[config.mk]
export PLATFORM = ihp-sg13g2
export DESIGN_NAME = fp_issue_unit
export DESIGN_NICKNAME = d
export VERILOG_FILES = /design/src/rtl/fp_issue_unit.sv
export SDC_FILE = /design/constraint.sdc
export NUM_CORES = 2
export LEC_CHECK = 0
export ABC_AREA = 0
export BUFFER_PORTS_ARGS = -buffer_cell sg13g2_buf_1
export CELL_PAD_IN_SITES_DETAIL_PLACEMENT = 1
export CELL_PAD_IN_SITES_GLOBAL_PLACEMENT = 1
export CORE_MARGIN = 24
export CORE_UTILIZATION = 32
export DETAILED_ROUTE_END_ITERATION = 16
export PLACE_DENSITY_LB_ADDON = 0.12
export SYNTH_ARGS = -nofsm -noshare
export SYNTH_HDL_FRONTEND = slang
export SYNTH_SLANG_ARGS = --single-unit
[constraint.sdc]
create_clock -name clk -period 2.95 [get_ports clk]
set_clock_uncertainty 0.15 [all_clocks]
set_input_delay 0.7375 -clock clk [delete_from_list [all_inputs] [get_ports clk]]
set_output_delay 0.7375 -clock clk [all_outputs]
set_load 0.02 [all_outputs]
[src/rtl/fp_issue_unit.sv]
// FP issue stage: 32x32 register file, one-entry issue register, operand forwarding
// from FPU E3/WB, and RAW interlock against FPU stages E1/E2.
module fp_issue_unit #(
  parameter int CNT_W = 16
) (
  input  logic             clk,
  input  logic             rst_n,
  input  logic             in_valid,
  output logic             in_ready,
  input  logic [2:0]       in_fc,
  input  logic [4:0]       in_fs,
  input  logic [4:0]       in_ft,
  input  logic [4:0]       in_fd,
  input  logic             in_wf,
  input  logic             e1w,
  input  logic             e2w,
  input  logic             e3w,
  input  logic [4:0]       e1n,
  input  logic [4:0]       e2n,
  input  logic [4:0]       e3n,
  input  logic [31:0]      ed,
  input  logic             ww,
  input  logic [4:0]       wn,
  input  logic [31:0]      wd,
  input  logic             fpu_stall,
  output logic [31:0]      a,
  output logic [31:0]      b,
  output logic [2:0]       fc,
  output logic             wf,
  output logic [4:0]       fd,
  output logic             ein,
  output logic             raw_stall,
  input  logic [4:0]       dbg_addr,
  output logic [31:0]      dbg_data,
  output logic [CNT_W-1:0] issued_cnt,
  output logic [CNT_W-1:0] stall_cnt
);

  logic             r_vq;
  logic [2:0]       r_fc;
  logic [4:0]       r_fs;
  logic [4:0]       r_ft;
  logic [4:0]       r_fd;
  logic             r_wf;
  logic [31:0]      r_regfile [32];
  logic [CNT_W-1:0] r_issued_cnt;
  logic [CNT_W-1:0] r_stall_cnt;

  logic w_uses_b;
  logic w_haz_a;
  logic w_haz_b;
  logic w_issue;
  logic w_accept;

  // Forwarding priority: E3 result is younger than WB, WB is younger than the regfile.
  assign a = (e3w && e3n == r_fs) ? ed :
             (ww  && wn  == r_fs) ? wd : r_regfile[r_fs];
  assign b = (e3w && e3n == r_ft) ? ed :
             (ww  && wn  == r_ft) ? wd : r_regfile[r_ft];
  assign dbg_data = (e3w && e3n == dbg_addr) ? ed :
                    (ww  && wn  == dbg_addr) ? wd : r_regfile[dbg_addr];

  // sqrt takes a single operand, so ft never causes an interlock for it.
  assign w_uses_b  = (r_fc[2:1] != 2'b11);
  assign w_haz_a   = (e1w && e1n == r_fs) || (e2w && e2n == r_fs);
  assign w_haz_b   = (e1w && e1n == r_ft) || (e2w && e2n == r_ft);
  assign raw_stall = r_vq && (w_haz_a || (w_uses_b && w_haz_b));

  assign ein      = r_vq && !raw_stall;
  assign w_issue  = ein && !fpu_stall;
  assign in_ready = !r_vq || w_issue;
  assign w_accept = in_valid && in_ready;

  assign fc         = r_fc;
  assign fd         = r_fd;
  assign wf         = r_wf;
  assign issued_cnt = r_issued_cnt;
  assign stall_cnt  = r_stall_cnt;

  // NOTE: sequential state uses non-blocking assignments so every flop samples pre-edge values.
  always_ff @(posedge clk or negedge rst_n) begin
    if (!rst_n) begin
      r_vq <= 1'b0;
      r_fc <= '0;
      r_fs <= '0;
      r_ft <= '0;
      r_fd <= '0;
      r_wf <= 1'b0;
    end else if (w_accept) begin
      r_vq <= 1'b1;
      r_fc <= in_fc;
      r_fs <= in_fs;
      r_ft <= in_ft;
      r_fd <= in_fd;
      r_wf <= in_wf;
    end else if (w_issue) begin
      r_vq <= 1'b0;
    end
  end

  // NOTE: the regfile is built from flops and must read as zero after reset, so every entry is reset.
  always_ff @(posedge clk or negedge rst_n) begin
    if (!rst_n) begin
      for (int i = 0; i < 32; i++) r_regfile[i] <= '0;
    end else if (ww) begin
      r_regfile[wn] <= wd;
    end
  end

  always_ff @(posedge clk or negedge rst_n) begin
    if (!rst_n) begin
      r_issued_cnt <= '0;
      r_stall_cnt  <= '0;
    end else begin
      if (w_issue)         r_issued_cnt <= r_issued_cnt + CNT_W'(1);
      if (r_vq && !w_issue) r_stall_cnt <= r_stall_cnt + CNT_W'(1);
    end
  end

endmodule

== After elaboration in Yosys (flattened, before gate mapping) ==
Index checks and enable logic that the tools add are counted.

* $add $sub $neg: 2
* Magnitude comparators: 5
* Eq/ne operators: 11
* Muxes and demuxes: 20
* Bitwise logic cells: 4
* Reduce and logical (&&, ||, !) cells: 26

{| class="wikitable"
|+ Operator list
! cell !! number
|-
| $bwmux 1024 || 1
|-
| $bmux 32 s5 || 3
|-
| $mux 32 || 13
|-
| $demux 32 s5 || 1
|-
| $eq 5x5->1 || 10
|-
| $add 16x1->16 const B || 2
|-
| $ge 6x6->1 const B || 4
|-
| $not 5->6 || 4
|-
| $logic_and 1x1->1 || 17
|-
| $lt 6x1->1 const B || 1
|-
| $logic_not 1->1 || 4
|-
| $logic_or 1x1->1 || 4
|-
| $mux 1 || 2
|-
| $ne 2x2->1 const B || 1
|-
| $reduce_bool 2->1 || 1
|}

* Register bits after elaboration: 1076
* Input port bits: 116
* Output and inout bits: 140

== Depth between registers and ports, before layout ==
* Depth after elaboration: 12
* Gate-level depth with buffers: 11

== Worst setup path before layout ==
Ideal clock, no wire load.

* Path kind: input to output
* From: input port wn[4]
* To: output port dbg_data[0]
* Arrival: 1811 ps
* Required time: 2062 ps
* Slack: 251 ps
* Cell stages on the path: 11
* Path buffers: 5
* Cells stage by stage: buf_4 buf_8 xor2_1 nor4_2 and3_2 buf_4 nor2b_2 buf_4 buf_8 a22oi_1 o21ai_1

* Cells in the longest elaborated chain, start to end: 4

{| class="wikitable"
|+ Ends and longest elaborated chain
! what !! line !! source
|-
| start, declared || 23 || <nowiki>input logic [4:0] wn,</nowiki>
|-
| $eq 5x5->1 || 61 || <nowiki>(ww && wn == dbg_addr) ? wd : r_regfile[dbg_addr];</nowiki>
|-
| $logic_and 1x1->1 || 61 ||
|-
| $mux 32 || 61 ||
|-
| $mux 32 || 60 || <nowiki>assign dbg_data = (e3w && e3n == dbg_addr) ? ed :</nowiki>
|-
| end, declared || 34 || <nowiki>output logic [31:0] dbg_data,</nowiki>
|}

No other way between the ends.

== Worst setup path in the final report ==
* From: input port wn[3]
* To: output port a[0]

* Cells in the longest elaborated chain, start to end: 4

{| class="wikitable"
|+ Ends and longest elaborated chain
! what !! line !! source
|-
| $eq 5x5->1 || 57 || <nowiki>(ww && wn == r_fs) ? wd : r_regfile[r_fs];</nowiki>
|-
| $logic_and 1x1->1 || 57 ||
|-
| $mux 32 || 57 ||
|-
| $mux 32 || 56 || <nowiki>assign a = (e3w && e3n == r_fs) ? ed :</nowiki>
|-
| end, declared || 26 || <nowiki>output logic [31:0] a,</nowiki>
|}

No other way between the ends.

==> results.cfg <==
[outcome]
status = finished, violations left
failed_checks = max-fanout violations, negative setup slack

[critical_path]
worstPathArrival_ns = 2.29
path_delay_family = buffers and inverters
critPathKind = in -> out
r2r_setup_slack_ns = 0.70
critPathRequiredTime_ns = 2.06
r2r_cells = 10
startpoint = wn[3]
cp.buffers_inverters = 6
cpMostUsedCell = buf_8
rr_startpoint = r_ft[4]$_DFFE_PN0P_
rr_endpoint = r_ft[2]$_DFFE_PN0P_
cp-start-kind = input port
cp_max_fo = 6
crit_chain = buf_1 -> xor2_1 -> nor4_2 -> buf_8 -> and2_1 -> buf_8 -> or2_1 -> buf_8 -> o21ai_1 -> buf_4 -> buf_8
cp.depth = 11
slowest_stage = o21ai_1
crit_path_end_kind = output port
cp-endpoint = a[0]
max_stage_delay_ns = 0.30

[die]
core-area_um2 = 379000
dieArea_um2 = 444000
fp.dieW_um = 666
num_rows = 162
n_tap_cell = 0
io_pins = 256
initial_core_util_pct = 32.3
die_h_um = 666

[routing]
viasPerCell = 8.02
vias = 47400
wl_per_cell_um = 67.0
ant_nets = 0
drc_errors = 0
first_iter_violations = 2662
wl_metal3_mm = 192
wl_metal2_mm = 195
drt_pre_antenna_iters = 5
wl_mm = 396
dr_wl_metal4_mm = 8.20

[grt]
grt_pass1_vias = 51200
grt_overflow = 0
grt_usage_pct = 11.1
grt_pass1_wl_mm = 531
grt_max_degree = 17
antenna_found_initial = 8

[placed_design]
gp_congestion = 0.500
place_hpwl_mm = 302
dp_cells = 5557
placed_area_um2 = 133000
io_buffers = 255

[cts]
clk_pin_slew_worst_paths_ns = 0.02
tritoncts = built
clock-sinks = 1076
clockBufferDepth = 4
cts-buffers-inserted = 184
ctsHoldBuffers = 0
cts_root_buf = buf_16
clk_latency_ns = 0.45
h-tree-depth = 5

[timing]
finalHoldViolCount = 0
drv_fanout = 1
setup_ws_ns = -0.227
maxSlewViolCount = 0
tns_ns = -7.49
whs_ns = 0.123
layout_min_cycle_time_ns = 3.18
fin_crit_sh_pct = 108
max_slew.worst_pin.slew_ns = 0.524
max_freq_mhz = 315
setup_viol = 67
slew-limit-headroom_pct = 79.1
rsz0062_at_grt = yes

[synthesis]
ys_ff_latch = 1076
avgSynthCellArea_um2 = 26.5
ys_warn_count = 1
seq_area_frac_synth_pct = 43.1
yosysUniqueCellTypes = 37
synthCells = 4612
syn-num-nets = 4728
synth_flop_cell = dfrbpq_1
syn_area_um2 = 122000

[pwr]
ir_drop_uv = 12200
pwr_density_cell_nw_per_um2 = 372
p_leak_nw = 15300

[final_layout]
fillCellCount = 23000
drive_gt1_share_pct = 22.2
final_cell_count_no_fill = 5905
area_growth_pct = 23.4
final_util_pct = 39.9
stdcell_area_um2 = 151000
final_nets = 6010

[min_path]
worstHoldPathCells = 1
hp-class = reg -> reg

[run]
drv_cap = 0
how the worst min path moves through the flow:
| stage | slack [ns] | startpoint | end |
|---|---|---|---|
| floorplan | 0.13 | r_regfile[899]$_DFFE_PN0P_ | r_regfile[899]$_DFFE_PN0P_ |
| global placement | 0.12 | issued_cnt[15]$_DFFE_PN0P_ | issued_cnt[15]$_DFFE_PN0P_ |
| detailed placement | 0.12 | issued_cnt[15]$_DFFE_PN0P_ | issued_cnt[15]$_DFFE_PN0P_ |
| CTS | 0.13 | issued_cnt[15]$_DFFE_PN0P_ | issued_cnt[15]$_DFFE_PN0P_ |
| global route | 0.15 | stall_cnt[15]$_DFFE_PN0P_ | stall_cnt[15]$_DFFE_PN0P_ |
| finish | 0.12 | issued_cnt[15]$_DFFE_PN0P_ | issued_cnt[15]$_DFFE_PN0P_ |
layout make-up:
type	instances	area [µm²]	share of cell area [%]
repair buffers	1706	26500	17.5
diodes	5	27.2	0.0180
inverters	15	87.1	0.0577
clock inverters	1	10.9	0.00721
clock buffers	191	8660	5.74
flip-flops and latches	1076	52700	34.9
multi-input cells	2911	63000	41.7
sequential cells by signal (all words and copies together) (netlist names):
name / cells
stall_cnt: 16
r_ft: 5
wf: 1
fd: 5
r_regfile: 1024
issued_cnt: 16
r_vq: 1
fc: 3
r_fs: 5
where the power goes:
| group | internal (mW) | switching, mW |
|---|---|---|
| clock | 9.43 | 5.02 |
| combinational | 9.75 | 6.50 |
| sequential | 23.5 | 1.96 |
| total | 42.7 | 13.5 |
cell usage after synthesis, types with 44 or more instances:
master,count,area share [%]
dfrbpq_1,1076,43
mux2_1,1076,16
mux4_1,881,27
o21ai_1,214,1.6
buf_1,205,1.2
nand2b_1,188,1.4
buf_2,178,1.3
buf_4,168,2.0
a22oi_1,137,1.2
nand2_1,103,0.61
buf_8,56,1.1
xor2_1,48,0.57
nand3_1,44,0.33
what timing repair did:
action,in CTS,in global routing
gates resized for setup,657,248
setup buffers,97,98
pin swaps,125,120
endpoints found under the hold margin,0,0
setup endpoints to repair,99,99
cell usage in the layout, fill, tap and decap left out, types with 3 or more instances in the layout:
cell type,n
a21oi_1,4
mux2_1,1059
o21ai_1,214
nor4_1,7
buf_2,318
nor3_1,4
and3_1,3
mux2_2,17
and4_1,4
nor2_2,4
nand2b_1,187
nor4_2,14
a22oi_1,137
a221oi_1,26
and3_2,5
xnor2_1,34
mux4_1,881
buf_1,715
inv_1,14
dfrbpq_1,1069
xor2_1,48
nand4_1,9
and2_1,17
buf_4,173
dfrbpq_2,7
nor2b_1,26
nand2_2,63
nor3_2,8
nor2b_2,4
nor2_1,39
nand3_1,44
nand2_1,40
buf_16,379
buf_8,312
antennanp,5
through the flow:
step	power, mW	worst slack [ns]
after global routing	57.9	-0.434
final	56.2	-0.227
after floorplan	34.6	0.251
after global placement	39.8	-0.916
after detailed placement	39.8	-0.845
after CTS	55.7	-0.403
logic make-up after synthesis:
family	after synthesis	share of synthesized area (%)
muxes	1957	43.4
DFF	1076	43.1
buffers and inverters	625	5.79
and+or+nand+nor	487	3.60
AOI/OAI and AO/OA	385	3.18
xor gates and xnor gates	82	0.973
per-layer routing:
layer	part of all wire (%)	vias to the layer above	GRT usage, %
Metal5	0.073	-	0.0211
Metal4	2.1	14	0.258
Metal3	49	750	19.7
Metal2	49	24100	25.0
Metal1	-	22500	-
Power figures use the tool's default switching activity.
